<file path="src/rtl/seg_scan_ctrl.sv">
// seg_scan_ctrl: time-multiplexes four BCD digits onto one active-low 7-segment
// bus, with dead-time between digits, leading-zero blanking and frame snapshots.
module seg_scan_ctrl #(
   parameter int HOLD_TICKS  = 4,
   parameter int BLANK_TICKS = 1
) (
   input  logic        mclk,
   input  logic        rst,
   input  logic        tick,
   input  logic        en,
   input  logic        lzb_en,
   input  logic [15:0] bcd_in,
   input  logic [3:0]  dp_in,
   output logic [3:0]  an,
   output logic [6:0]  seg,
   output logic        dp,
   output logic [1:0]  digit_idx,
   output logic        frame_done
);

   typedef enum logic [1:0] {IDLE, DRIVE, BLANK} state_t;

   localparam logic [7:0] HOLD_LAST  = 8'(HOLD_TICKS - 1);
   localparam logic [7:0] BLANK_LAST = (BLANK_TICKS > 0) ? 8'(BLANK_TICKS - 1) : 8'd0;
   localparam bit         HAS_BLANK  = (BLANK_TICKS > 0);

   state_t      state_q, state_d;
   logic [1:0]  idx_q, idx_d;
   logic [7:0]  cnt_q, cnt_d;
   logic [15:0] bcd_snap_q, bcd_snap_d;
   logic [3:0]  dp_snap_q, dp_snap_d;
   logic        frame_d;
   logic [3:0]  an_d;
   logic [6:0]  seg_d;
   logic        dp_d;
   logic        z3, z32, z321, lz_blank;

   function automatic logic [6:0] decode(input logic [3:0] v);
      case (v)
         4'd0:    decode = 7'h40;
         4'd1:    decode = 7'h79;
         4'd2:    decode = 7'h24;
         4'd3:    decode = 7'h30;
         4'd4:    decode = 7'h19;
         4'd5:    decode = 7'h12;
         4'd6:    decode = 7'h02;
         4'd7:    decode = 7'h78;
         4'd8:    decode = 7'h00;
         4'd9:    decode = 7'h10;
         default: decode = 7'h7F;
      endcase
   endfunction

   // NOTE: every signal gets a default first so no path through the block infers a latch.
   always_comb begin
      state_d    = state_q;
      idx_d      = idx_q;
      cnt_d      = cnt_q;
      bcd_snap_d = bcd_snap_q;
      dp_snap_d  = dp_snap_q;
      frame_d    = 1'b0;
      if (!en) begin
         state_d = IDLE;
         idx_d   = 2'd0;
         cnt_d   = 8'd0;
      end else begin
         unique case (state_q)
            IDLE: begin
               state_d    = DRIVE;
               idx_d      = 2'd0;
               cnt_d      = 8'd0;
               bcd_snap_d = bcd_in;
               dp_snap_d  = dp_in;
            end
            DRIVE: if (tick) begin
               if (cnt_q == HOLD_LAST) begin
                  cnt_d = 8'd0;
                  if (HAS_BLANK) begin
                     state_d = BLANK;
                  end else begin
                     idx_d   = idx_q + 2'd1;
                     frame_d = (idx_q == 2'd3);
                  end
               end else begin
                  cnt_d = cnt_q + 8'd1;
               end
            end
            BLANK: if (tick) begin
               if (cnt_q == BLANK_LAST) begin
                  cnt_d   = 8'd0;
                  state_d = DRIVE;
                  idx_d   = idx_q + 2'd1;
                  frame_d = (idx_q == 2'd3);
               end else begin
                  cnt_d = cnt_q + 8'd1;
               end
            end
            default: state_d = IDLE;
         endcase
         // A new frame starts from a fresh, coherent copy of the display value.
         if (frame_d) begin
            bcd_snap_d = bcd_in;
            dp_snap_d  = dp_in;
         end
      end
   end

   // Outputs are decoded from next-state values so they register on the same edge.
   always_comb begin
      an_d  = 4'hF;
      seg_d = 7'h7F;
      dp_d  = 1'b1;
      z3    = (bcd_snap_d[15:12] == 4'd0);
      z32   = z3 && (bcd_snap_d[11:8] == 4'd0);
      z321  = z32 && (bcd_snap_d[7:4] == 4'd0);
      case (idx_d)
         2'd3:    lz_blank = z3;
         2'd2:    lz_blank = z32;
         2'd1:    lz_blank = z321;
         default: lz_blank = 1'b0;
      endcase
      if (state_d == DRIVE) begin
         an_d[idx_d] = 1'b0;
         dp_d        = ~dp_snap_d[idx_d];
         if (!(lzb_en && lz_blank)) seg_d = decode(bcd_snap_d[{idx_d, 2'b00} +: 4]);
      end
   end

   // NOTE: non-blocking assignments make every register update from pre-edge values.
   always_ff @(posedge mclk) begin
      if (rst) begin
         state_q    <= IDLE;
         idx_q      <= 2'd0;
         cnt_q      <= 8'd0;
         bcd_snap_q <= 16'd0;
         dp_snap_q  <= 4'd0;
         an         <= 4'hF;
         seg        <= 7'h7F;
         dp         <= 1'b1;
         frame_done <= 1'b0;
      end else begin
         state_q    <= state_d;
         idx_q      <= idx_d;
         cnt_q      <= cnt_d;
         bcd_snap_q <= bcd_snap_d;
         dp_snap_q  <= dp_snap_d;
         an         <= an_d;
         seg        <= seg_d;
         dp         <= dp_d;
         frame_done <= frame_d;
      end
   end

   assign digit_idx = idx_q;

endmodule

</file>
<file path="config.mk">
export PLATFORM = ihp-sg13g2
export DESIGN_NAME = seg_scan_ctrl
export DESIGN_NICKNAME = d
export VERILOG_FILES = /design/src/rtl/seg_scan_ctrl.sv
export SDC_FILE = /design/constraint.sdc
export NUM_CORES = 1
export LEC_CHECK = 0
export BUFFER_PORTS_ARGS = -buffer_cell sg13g2_buf_2
export CAP_MARGIN = 0
export CORE_UTILIZATION = 53
export CTS_BUF_LIST = sg13g2_buf_4 sg13g2_buf_8
export DETAILED_ROUTE_END_ITERATION = 8
export MAX_ROUTING_LAYER = Metal4
export PLACE_DENSITY = 0.89
export SLEW_MARGIN = 10
export SYNTH_ARGS = -nofsm -noshare
export SYNTH_HDL_FRONTEND = slang
export SYNTH_SLANG_ARGS = --single-unit
export TNS_END_PERCENT = 10
</file>
<file path="constraint.sdc">
create_clock -name mclk -period 1.76 [get_ports mclk]
set_input_delay 0.44 -clock mclk [delete_from_list [all_inputs] [get_ports mclk]]
set_output_delay 0.44 -clock mclk [all_outputs]
set_load 0.02 [all_outputs]
</file>
==> metrics, run 1 <==
number of buffers created by CTS=9; die outline area=~17,000 µm²; Power Density=340 nW/µm²; maximum count of clock buffers along a single path=2; Gate Count Post-Synth=294; synthesized area=4890 µm²; antenna violations before repair=0; clock network fraction of design power=0.196; I/O pins=40; area inside the core boundary=about 9000 µm²; pins over their fanout limit=0; CTS Hold Buffers Added=0; number of maximum-capacitance violations=0; Std-Cell Rows=25; wire length on Metal3=roughly 3800 µm; clock root buffer master=sg13g2_buf_4; overall track demand over capacity in global routing=0.115; first-pass GRT wire length=about 16,000 µm; Skew-Pair Late Insertion Delay=~230 ps; width of the die=between 100 and 150 µm; die extent in y=approximately 130 µm; leakage power=between 200 and 250 nW; Cell Count, Final, Fillers Out=449; startpoint types=input port; WP data arrival=between 1500 and 2000 ps; library cells used by synthesis=36; mean instance size in the synthesized netlist=around 17 µm²; actual transition at the worst max-transition pin=roughly 240 ps; sum of net half-perimeters after detailed placement=between 8000 and 9000 µm; Metal4 routed wirelength=around 840 µm; Synth warnings=1; maximum number of pins on one net before global-route repair=9; initial core utilization=0.541; Max-slew headroom=0.905; clock-pin slew of the registers on the worst-case setup and hold paths=40 ps; via count=around 2,700; clock net sink count=45; antenna-violating nets left=0; number of inserted diodes=0; detailed-routing wirelength on Metal2=5480 µm; flip-flop and latch count after synthesis=45; placed instance count=roughly 430; top fanout value on the critical path=4; status=completed; most frequent cells in the layout=sg13g2_buf_1, sg13g2_buf_2, sg13g2_tiehi; H-tree depth reported by CTS=3; fill count=between 400 and 500; setup repair after global routing missed its margin=yes; Worst IR Drop VDD=between 2 and 3 mV; quantity of I/O buffers inserted on ports=39; power share of the combinational group=0.126; sequential fraction of the synthesis area=0.451; clock tree from TritonCTS=done; net switching power=between 0.0003 and 0.0004 W; vias in the first global route=2,599; total iterations of the first detailed-routing run=4; count of pins over their slew limit=0; net count reported at finish=between 400 and 500; layout overhead on the synthesized area=25.2%; number of tap cells added at floorplan=0; Worst Path Class, Setup=in2reg; Final Hold Viols=0; internal power=between 0.0015 and 0.002 W; setup TNS=0 ps; via density per instance=~6.0; share of final-layout standard cells stronger than drive strength 1=0.183; highest clock rate=~0.59 GHz; share of the cycle needed by the critical path after routing=0.959; total of endpoints with negative setup slack in the final report=0; critical path capture point type=register; most frequent standard cell in the layout excluding fill and tap cells=sg13g2_buf_1; Remaining Overflow, GRT=0; final worst clock skew=between 6 and 7 ps; routability congestion estimate from global placement=between 0.5 and 0.6; final wirelength=between 10,000 and 15,000 µm; required time at the worst-slack endpoint=around 1900 ps; 1st-iter DRT viols=around 200; Switching Fraction=0.176; class of the most critical hold timing path=reg2reg; DR DRC count=0; power share of the sequential group=0.678; time the worst path needs with I/O delays and setup=about 1700 ps; routed length per instance=22.6 µm
## path summary, 6_finish.rpt
check	from	end	slack, ps	cells past startpoint
worst max-delay path	en	seg[1]$_SDFF_PP1_	70	11
worst min-delay path	cnt_q[7]$_SDFFE_PP0P_	cnt_q[7]$_SDFFE_PP0P_	360	2
worst max register to register	cnt_q[7]$_SDFFE_PP0P_	seg[3]$_SDFF_PP1_	80	10
worst min register to register	cnt_q[7]$_SDFFE_PP0P_	cnt_q[7]$_SDFFE_PP0P_	360	2
## per-layer routing
| metal | part of all wire | global-route usage |
|---|---|---|
| Metal5 | 0 | - |
| Metal4 | 0.082 | 0.00331 |
| Metal2 | 0.54 | 0.240 |
| Metal3 | 0.38 | 0.106 |
## state kept, by name, summed over array words and instances (netlist names), 2 cells and up
name	flops
an	4
bcd_snap_q	16
cnt_q	8
digit_idx	2
dp_snap_q	4
seg	7
state_q	2
## metrics by stage
step                setup slack (ps)  instance area [µm²]  hold slack [ps]  utilization  total power [W]
detailed placement              -163                 5880              349        0.652          0.00168
floorplan                       -117                 5220              320            -          0.00159
finish                          71.8                 6120              361        0.678          0.00208
global placement                -120                 5880              339        0.652          0.00167
CTS                             8.23                 6040              365        0.669          0.00208
global route                   -60.4                 6120              390        0.678          0.00215
## cell usage after synthesis
cell type	count	area (µm²)
sg13g2_a21o_1	12	152
sg13g2_a21o_2	1	14.5
sg13g2_a21oi_1	25	227
sg13g2_a21oi_2	3	43.5
sg13g2_a221oi_1	2	29.0
sg13g2_a22oi_1	19	206
sg13g2_and2_1	4	36.3
sg13g2_and3_1	11	140
sg13g2_and3_2	4	50.8
sg13g2_and4_1	3	43.5
sg13g2_buf_1	10	72.6
sg13g2_buf_16	1	45.4
sg13g2_buf_2	3	27.2
sg13g2_buf_4	2	29.0
sg13g2_buf_8	2	47.2
sg13g2_dfrbpq_1	45	2200
sg13g2_inv_1	8	43.5
sg13g2_mux2_1	14	254
sg13g2_mux2_2	3	59.9
sg13g2_nand2_1	17	123
sg13g2_nand2_2	1	10.9
sg13g2_nand2b_1	3	27.2
sg13g2_nand3_1	9	81.6
sg13g2_nand4_1	3	32.7
sg13g2_nor2_1	19	138
sg13g2_nor2b_1	17	154
sg13g2_nor3_1	2	18.1
sg13g2_nor4_1	4	43.5
sg13g2_nor4_2	3	65.3
sg13g2_o21ai_1	24	218
sg13g2_or2_1	6	54.4
sg13g2_or3_1	2	25.4
sg13g2_or4_1	4	58.1
sg13g2_tiehi	1	7.26
sg13g2_xnor2_1	2	29.0
sg13g2_xor2_1	5	72.6
## worst max-delay path, cell delays in order
cell and delay (ps):
sg13g2_buf_2 50, sg13g2_and4_1 150, sg13g2_and3_1 150, sg13g2_a21o_2 160
sg13g2_buf_2 120, sg13g2_mux2_1 180, sg13g2_a22oi_1 130, sg13g2_buf_2 130
sg13g2_nand2_1 120, sg13g2_a21oi_1 100, sg13g2_o21ai_1 70
## power by group through the flow
stage               Clock [W]  Combinational [W]  Sequential, W
floorplan                   0           0.000160        0.00143
global placement            0           0.000242        0.00142
detailed placement          0           0.000251        0.00143
CTS                  0.000423           0.000252        0.00141
global route         0.000457           0.000286        0.00141
finish               0.000408           0.000261        0.00141
## kinds of logic after synthesis
group | Yosys count | synth area share
other | 1 | 0.00149
and+or+nand+nor | 112 | 0.226
DFF | 45 | 0.451
xor gates and xnor gates | 7 | 0.0208
buffers and inverters | 26 | 0.0542
AOI/OAI and AO/OA | 86 | 0.182
muxes | 17 | 0.0643
## cell type report
type / instances / area [µm²] / share of cell area
clock buffers: 9 / 131 / 0.0214
clock inverters: 3 / 16.3 / 0.00267
inverters: 8 / 43.5 / 0.00712
multi-input cells: 222 / 2420 / 0.396
flip-flops and latches: 45 / 2210 / 0.361
tie cells: 45 / 327 / 0.0534
repair buffers: 117 / 967 / 0.158
## what timing repair did
action,in CTS,in global routing
cloned,0,0
setup buffers,1,5
pin swaps,1,14
gates resized for setup,1,15
endpoints found under the setup margin,4,7
No activity file was read; power rests on OpenSTA's default activity.
==> run 2: changes to the inputs <==
--- a/config.mk
+++ b/config.mk
@@ -5,14 +5,16 @@
 export SDC_FILE = /design/constraint.sdc
 export NUM_CORES = 1
 export LEC_CHECK = 0
+export ABC_AREA = 1
 export BUFFER_PORTS_ARGS = -buffer_cell sg13g2_buf_2
 export CAP_MARGIN = 0
+export CORE_ASPECT_RATIO = 0.8
 export CORE_UTILIZATION = 53
 export CTS_BUF_LIST = sg13g2_buf_4 sg13g2_buf_8
 export DETAILED_ROUTE_END_ITERATION = 8
 export MAX_ROUTING_LAYER = Metal4
-export PLACE_DENSITY = 0.89
-export SLEW_MARGIN = 10
+export PLACE_DENSITY = 0.9
+export SLEW_MARGIN = 20
 export SYNTH_ARGS = -nofsm -noshare
 export SYNTH_HDL_FRONTEND = slang
 export SYNTH_SLANG_ARGS = --single-unit
==> run 2 against run 1 <==
- the flow now finishes with violations (setup timing)
- flip-flop and latch count unchanged
- hold slack got worse by 33 ps
- cell area shrank 0.21%
- first-iteration DRC count grew 6.5%
- routed wire length rose by 5.5%
- register-to-register slack got worse by 320 ps
- sequential power about the same
- combinational power rose by 12%
- non-clock buffer count grew 28
- synthesized cell count up 4.1%
==> metrics, run 2 <==
initial core utilization=0.549 (+0.00788); cells traversed along the worst timing path=nor2_2, nand2_2, nor3_2, buf_1, nand3_1, buf_1, xnor2_1, buf_1, inv_1, nor2_1, buf_1, inv_1, o21ai_1, nor2_2, nand2_2, nand3_1, nand2_1, nand3_1; maximum number of pins on one net before global-route repair=9 (unchanged); primary flip-flop cell chosen by synthesis mapping=sg13g2_dfrbpq_1; status=finished with violations; DR DRC count=0 (unchanged); Gate Count Post-Synth=306 (+4.1%); basic-gate share of the synthesized area counting and, or, nand and nor cells=0.375 (+0.150); largest family of logic cells by synthesized area=simple AND/OR/NAND/NOR gates; time the worst path needs with I/O delays and setup=2000 ps (+312 ps); maximum count of clock buffers along a single path=2 (unchanged); cell type contributing the most total cell area after synthesis=sg13g2_dfrbpq_1; pre-CTS setup slack=-172 ps (-9.28 ps); Worst IR Drop VDD=3.78 mV (+32%); startpoint types=register; I/O pins=40 (unchanged); Power Density=349 nW/µm² (+2.7%); minimum hold slack=328 ps (-33.0 ps); CTS Hold Buffers Added=0 (unchanged); die outline area=16,000 µm² (-6.6%); crit-path max cell delay=200 ps (+20 ps); setup TNS=-1970 ps (-1970 ps); final worst clock skew=8.76 ps (+2.58 ps); number of buffers created by CTS=9 (unchanged); vias in the first global route=2,705 (+4.1%); flip-flop and latch count after synthesis=45 (unchanged); overall track demand over capacity in global routing=0.127 (+0.0114); largest register by flop count=bcd_snap_q; violations in the final reports=setup timing; setup repair after global routing missed its margin=yes; actual transition at the worst max-transition pin=230 ps (-8.42 ps); H-tree depth reported by CTS=3 (unchanged); count of pins over their slew limit=0 (unchanged); Max-slew headroom=0.908 (+0.00336); first-pass GRT wire length=16,300 µm (+0.62%); Regs by FF count=bcd_snap_q x16, cnt_q x8, seg x7; post-synthesis compound-gate area fraction=0.0507 (-0.132); final wirelength=10,700 µm (+5.5%); quantity of I/O buffers inserted on ports=39 (unchanged); width of the die=137 µm (+4.8%); share of the synthesized area in the top cell type=0.497 (+0.0457); required time at the worst-slack endpoint=1870 ps (about the same); 1st-iter DRT viols=212 (+6.5%); routed length per instance=21.4 µm (-5.2%); library cells used by synthesis=28 (-22%); clock net sink count=45 (unchanged); critical path capture point type=register; share of final-layout standard cells stronger than drive strength 1=0.220 (+0.0374); leakage power=167 nW (-22%); clock tree from TritonCTS=done; sequential fraction of the synthesis area=0.497 (+0.0457); antenna-violating nets left=0 (unchanged); highest clock rate=0.500 GHz (-16%); sum of net half-perimeters after detailed placement=6660 µm (-21%); clock-pin slew of the registers on the worst-case setup and hold paths=50 ps (about the same); antenna violations before repair=0 (unchanged); total iterations of the first detailed-routing run=4 (unchanged); stages on the worst setup path=18 (+7); total power consumption of the routed design=0.00213 W (+2.5%); family of cells with the greatest summed delay on the critical path=simple AND/OR/NAND/NOR gates; setup slack after layout=-241 ps (-312 ps); Remaining Overflow, GRT=0 (unchanged); most repeated library cell on the critical path=sg13g2_buf_1; worst hold path stage count=2 (unchanged); cell types with the highest counts after synthesis=sg13g2_nand2_1, sg13g2_dfrbpq_1, sg13g2_nor2_1, sg13g2_nand3_1, sg13g2_inv_1; number of maximum-capacitance violations=0 (unchanged); top fanout value on the critical path=4 (unchanged); Register-to-Register Path Depth=18 (+8); layout overhead on the synthesized area=37.6%; most frequent standard cell in the layout excluding fill and tap cells=sg13g2_buf_1; Synth warnings=1 (unchanged); HP Start=cnt_q[1]$_SDFFE_PP0P_; Skew-Pair Late Insertion Delay=240 ps (about the same); slowest cell on the critical path=sg13g2_dfrbpq_2; mean instance size in the synthesized netlist=14.5 µm² (-13%); most frequent cells in the layout=sg13g2_buf_1, sg13g2_buf_2, sg13g2_tiehi; via density per instance=5.47 (-8.4%); leading cell types by total area after synthesis=sg13g2_dfrbpq_1, sg13g2_nand2_1, sg13g2_nand3_1, sg13g2_nor2_1, sg13g2_inv_1; routability congestion estimate from global placement=0.641 (+7.7%); number of buffer and inverter instances along the worst setup path=6 (+3); area inside the core boundary=8080 µm² (-11%); number of tap cells added at floorplan=0 (unchanged); Worst Path Class, Setup=reg2reg; pins over their fanout limit=0 (unchanged); net count reported at finish=524 (+11%); synthesized-area fraction occupied by xor and xnor cells=0.00654 (-0.0143); multiplexer fraction of the synthesized cell area=0 (-0.0643); flip-flop count of the largest register, all copies and words added=16 (unchanged); Std-Cell Rows=21 (-16%); class of the most critical hold timing path=reg2reg; clock root buffer master=sg13g2_buf_4; via count=2,735 (+2.0%); number of inserted diodes=0 (unchanged); share of the cycle needed by the critical path after routing=1.14 (+0.177); Final Hold Viols=0 (unchanged); die extent in y=117 µm (-11%); total of endpoints with negative setup slack in the final report=10 (+10); origin of the worst setup path=cnt_q[3]$_SDFFE_PP0P_; FF-to-FF Start=cnt_q[3]$_SDFFE_PP0P_; synthesized area=4440 µm² (-9.2%); WP data arrival=2110 ps (+310 ps); most frequent cell after synthesis=sg13g2_nand2_1
==> run 2: cell count changes after synthesis, moves of 10 or more <==
cell / change
sg13g2_nand2_1: +32
sg13g2_nor2_1: +24
sg13g2_mux2_1: -14
sg13g2_nand3b_1: +10
sg13g2_nand2b_1: +17
sg13g2_a21oi_1: -19
sg13g2_nor2_2: +10
sg13g2_nand3_1: +27
sg13g2_a21o_1: -12
sg13g2_inv_1: +26
sg13g2_o21ai_1: -12
sg13g2_and3_1: -10
sg13g2_a22oi_1: -16
sg13g2_nor2b_1: -12
==> run 2: metal layers <==
layer,part of all wire,global-route usage,routed length (µm)
Metal3,0.38,0.125,4060
Metal5,0,-,0
Metal4,0.13,0.0190,1390
Metal2,0.49,0.237,5270
==> run 2: worst register-to-register path, stage by stage (launching register included) <==
cell and delay, ps:
sg13g2_dfrbpq_2 200, sg13g2_nor2_2 80, sg13g2_nand2_2 70, sg13g2_nor3_2 90, sg13g2_buf_1 110, sg13g2_nand3_1 140
sg13g2_buf_1 110, sg13g2_xnor2_1 130, sg13g2_buf_1 120, sg13g2_inv_1 40, sg13g2_nor2_1 100, sg13g2_buf_1 140
sg13g2_inv_1 70, sg13g2_o21ai_1 120, sg13g2_nor2_2 70, sg13g2_nand2_2 60, sg13g2_nand3_1 90, sg13g2_nand2_1 60
sg13g2_nand3_1 70
==> run 2: cells by family after synthesis <==
logic type | after synthesis
AND/OR/NAND/NOR | 191
flip-flops | 45
buffers and inverters | 44
AO/OA/AOI/OAI | 23
XOR/XNOR | 2
other | 1
==> run 2: path summary, 6_finish.rpt <==
kind | slack (ps) | to
worst max-delay path | -240 | seg[3]$_SDFF_PP1_
worst min-delay path | 330 | cnt_q[1]$_SDFFE_PP0P_
worst max register to register | -240 | seg[3]$_SDFF_PP1_
worst min register to register | 330 | cnt_q[1]$_SDFFE_PP0P_
==> run 2: final cells by class <==
class                           instances  area [µm²]
Clock buffer                            9         131
Clock inverter                          3        16.3
Fill cell                             334        1970
Inverter                               37         207
Multi-Input combinational cell        216        1980
Sequential cell                        45        2210
Tie cell                               45         327
Timing Repair Buffer                  145        1230
==> run 2: through the flow <==
step	instance area (µm²)	utilization	cells
after global routing	6110	0.756	500
after floorplan	4760	-	350
after CTS	5920	0.733	489
after global placement	5420	0.671	436
final	6110	0.756	500
after detailed placement	5420	0.671	436
==> run 2: power by group <==
group | total [W] | internal (W) | switching [W]
Sequential | 0.00141 | 0.00141 | 0.00000879
Clock | 0.000426 | 0.000193 | 0.000232
Combinational | 0.000292 | 0.000123 | 0.000169
==> run 2: repair_timing <==
item | in CTS | in global routing
pin swaps | 15 | 15
endpoints found under the setup margin | 7 | 15
endpoints found under the hold margin | 0 | 0
setup buffers | 41 | 17
resized for setup | 14 | 23
==> run 3: changes to the inputs <==
--- a/config.mk
+++ b/config.mk
@@ -9,11 +9,12 @@
 export BUFFER_PORTS_ARGS = -buffer_cell sg13g2_buf_2
 export CAP_MARGIN = 0
 export CORE_ASPECT_RATIO = 0.8
-export CORE_UTILIZATION = 53
+export CORE_MARGIN = 25
+export CORE_UTILIZATION = 39
 export CTS_BUF_LIST = sg13g2_buf_4 sg13g2_buf_8
 export DETAILED_ROUTE_END_ITERATION = 8
 export MAX_ROUTING_LAYER = Metal4
-export PLACE_DENSITY = 0.9
+export PLACE_DENSITY = 0.71
 export SLEW_MARGIN = 20
 export SYNTH_ARGS = -nofsm -noshare
 export SYNTH_HDL_FRONTEND = slang
==> run 3 against run 2 <==
- the run still ends with setup timing unresolved
- setup slack improved by 180 ps
- sequential power hardly changed
- fmax is 9.6% higher
- total power decreased by 0.12%
- cell count fell by 3.6%
- register-to-register slack gained 180 ps
- clock skew is 2.9 ps lower
- cell area shrank 2.8%
- routed wire length shrank 14%
- clock power rose by 1%
- combinational power shrank 3%
==> metrics, run 3 (synthesis gave the netlist of run 2 again) <==
critical path capture point type=register; WP data arrival=1930 ps (-180 ps); total area of sequential cells=2210 µm² (about the same); number of buffers created by CTS=9 (unchanged); slowest cell on the critical path=sg13g2_dfrbpq_2; time the worst path needs with I/O delays and setup=1830 ps (-175 ps); Worst Path Class, Setup=reg2reg; area inside the core boundary=10,800 µm² (+33%); CTS Hold Buffers Added=0 (unchanged); overall track demand over capacity in global routing=0.0711 (-0.0556); total iterations of the first detailed-routing run=4 (unchanged); DR DRC count=0 (unchanged); placed instance count=453 (+3.9%); vias in the first global route=2,493 (-7.8%); via count=2,373 (-13%); required time at the worst-slack endpoint=1870 ps (about the same); total power consumption of the routed design=0.00213 W (-0.12%); Max-slew headroom=0.913 (+0.00508); layout overhead on the synthesized area=33.8%; Std-Cell Rows=24 (+14%); violations in the final reports=setup timing; cell area after placement=5540 µm² (+2.2%); sum of net half-perimeters after detailed placement=7320 µm (+9.9%); startpoint types=register; stages on the worst setup path=17 (-1); share of final-layout standard cells stronger than drive strength 1=0.216 (-0.00423); setup slack after layout=-65.2 ps (+175 ps); Final Hold Viols=0 (unchanged); largest register by flop count=bcd_snap_q; routed length per instance=19.2 µm (-11%); worst hold path stage count=2 (unchanged); Worst IR Drop VDD=5.64 mV (+49%); clock-pin slew of the registers on the worst-case setup and hold paths=50 ps (about the same); Power Density=359 nW/µm² (+2.7%); number of tap cells added at floorplan=0 (unchanged); routability congestion estimate from global placement=0.614 (-4.3%); leakage power=320 nW (+91%); endpoint of the most critical register-to-register path=seg[3]$_SDFF_PP1_; family of cells with the greatest summed delay on the critical path=simple AND/OR/NAND/NOR gates; FF-to-FF Start=cnt_q[2]$_SDFFE_PP0P_; Register-to-Register Path Depth=17 (-1); flip-flop count of the largest register, all copies and words added=16 (unchanged); clock tree from TritonCTS=done; clock net sink count=45 (unchanged); most frequent standard cell in the layout excluding fill and tap cells=sg13g2_buf_1; Regs by FF count=bcd_snap_q x16, cnt_q x8, seg x7; minimum hold slack=324 ps (-3.78 ps); fill count=657 (+97%); HP Start=cnt_q[7]$_SDFFE_PP0P_; number of inserted diodes=0 (unchanged); status=finished with violations; class of the most critical hold timing path=reg2reg; setup repair after global routing missed its margin=yes; antenna-violating nets left=0 (unchanged); highest clock rate=0.548 GHz (+9.6%); endpoint of the worst hold-timing path=cnt_q[7]$_SDFFE_PP0P_; final wirelength=9240 µm (-14%); I/O pins=40 (unchanged); number of buffer and inverter instances along the worst setup path=1 (-5); share of the cycle needed by the critical path after routing=1.04 (-0.0997); net count reported at finish=506 (-3.4%); Remaining Overflow, GRT=0 (unchanged); top fanout value on the critical path=7 (+3); post-route standard cell area excluding fillers=5940 µm² (-2.8%); width of the die=169 µm (+23%); H-tree depth reported by CTS=3 (unchanged); pins over their fanout limit=0 (unchanged); crit-path max cell delay=190 ps (about the same); antenna violations before repair=0 (unchanged); final worst clock skew=5.83 ps (-2.93 ps); final core area utilization=0.552 (-0.204); cells traversed along the worst timing path=nor2_2, nand2_2, nor3_2, nand3_1, nor2b_2, nand3_1, nand2_2, nand2_2, buf_8, nand2b_1, nand3_1, o21ai_1, nor2_2, nand2_2, nand3_1, nand2_2, nand3_1; initial core utilization=0.412 (-0.137); Skew-Pair Late Insertion Delay=240 ps (about the same); clock root buffer master=sg13g2_buf_4; first-pass GRT wire length=14,400 µm (-12%); via density per instance=4.92 (-10%); 1st-iter DRT viols=162 (-24%); R2R setup slack=-70 ps (+180 ps); die outline area=24,600 µm² (+53%); total of endpoints with negative setup slack in the final report=7 (-3); maximum count of clock buffers along a single path=2 (unchanged); actual transition at the worst max-transition pin=217 ps (-12.7 ps); number of maximum-capacitance violations=0 (unchanged); maximum number of pins on one net before global-route repair=9 (unchanged); Cell Count, Final, Fillers Out=482 (-3.6%); count of pins over their slew limit=0 (unchanged); area occupied by multi-input gates=1970 µm² (-0.55%); die extent in y=145 µm (+24%); quantity of I/O buffers inserted on ports=39 (unchanged); most frequent cells in the layout=sg13g2_buf_1, sg13g2_buf_2, sg13g2_tiehi
run 3: stage by stage:
stage | setup WS [ps] | setup TNS, ps
final | -65.2 | -341
after global routing | -259 | -1850
after CTS | -46.2 | -193
after detailed placement | -189 | -1160
after global placement | -130 | -743
after floorplan | 126 | 0
run 3: power breakdown:
group,internal [W],total [W],switching (W)
Combinational,0.000126,0.000284,0.000158
Sequential,0.00141,0.00141,0.00000809
Clock,0.000193,0.000432,0.000239
Total,0.00172,0.00213,0.000405
run 3: how the worst max path moves through the flow:
stage | start | end | slack (ps)
floorplan | tick | seg[4]$_SDFF_PP1_ | 130
global placement | tick | seg[5]$_SDFF_PP1_ | -130
detailed placement | tick | seg[3]$_SDFF_PP1_ | -190
CTS | cnt_q[0]$_SDFFE_PP0P_ | seg[5]$_SDFF_PP1_ | -50
global route | cnt_q[2]$_SDFFE_PP0P_ | seg[3]$_SDFF_PP1_ | -260
finish | cnt_q[2]$_SDFFE_PP0P_ | seg[3]$_SDFF_PP1_ | -70
run 3: layout make-up:
cell class	instances	share of cell area
flip-flops and latches	45	0.373
multi-input cells	216	0.333
repair buffers	127	0.180
tie cells	45	0.0550
inverters	37	0.0351
clock buffers	9	0.0220
clock inverters	3	0.00275
run 3: worst reg2reg max path, stage delays in order, from the launching register on:
cell and delay (ps):
sg13g2_dfrbpq_2 190, sg13g2_nor2_2 70, sg13g2_nand2_2 60, sg13g2_nor3_2 110, sg13g2_nand3_1 120, sg13g2_nor2b_2 70
sg13g2_nand3_1 110, sg13g2_nand2_2 80, sg13g2_nand2_2 120, sg13g2_buf_8 120, sg13g2_nand2b_1 60, sg13g2_nand3_1 150
sg13g2_o21ai_1 90, sg13g2_nor2_2 70, sg13g2_nand2_2 60, sg13g2_nand3_1 90, sg13g2_nand2_2 50, sg13g2_nand3_1 80
run 3: what timing repair did:
action	CTS	global route
pin swaps	3	22
hold endpoints to repair	0	0
resized for setup	6	21
setup buffers	3	14
endpoints found under the setup margin	7	8
run 3: metal layers:
layer   part of all wire  global-route usage  wire (µm)  vias up
Metal5                 0                   -          0        -
Metal4             0.035            0.000540        325        0
Metal3              0.46              0.0875       4210       52
Metal2              0.51               0.121       4710     1007
Metal1                 -                   -          -     1314
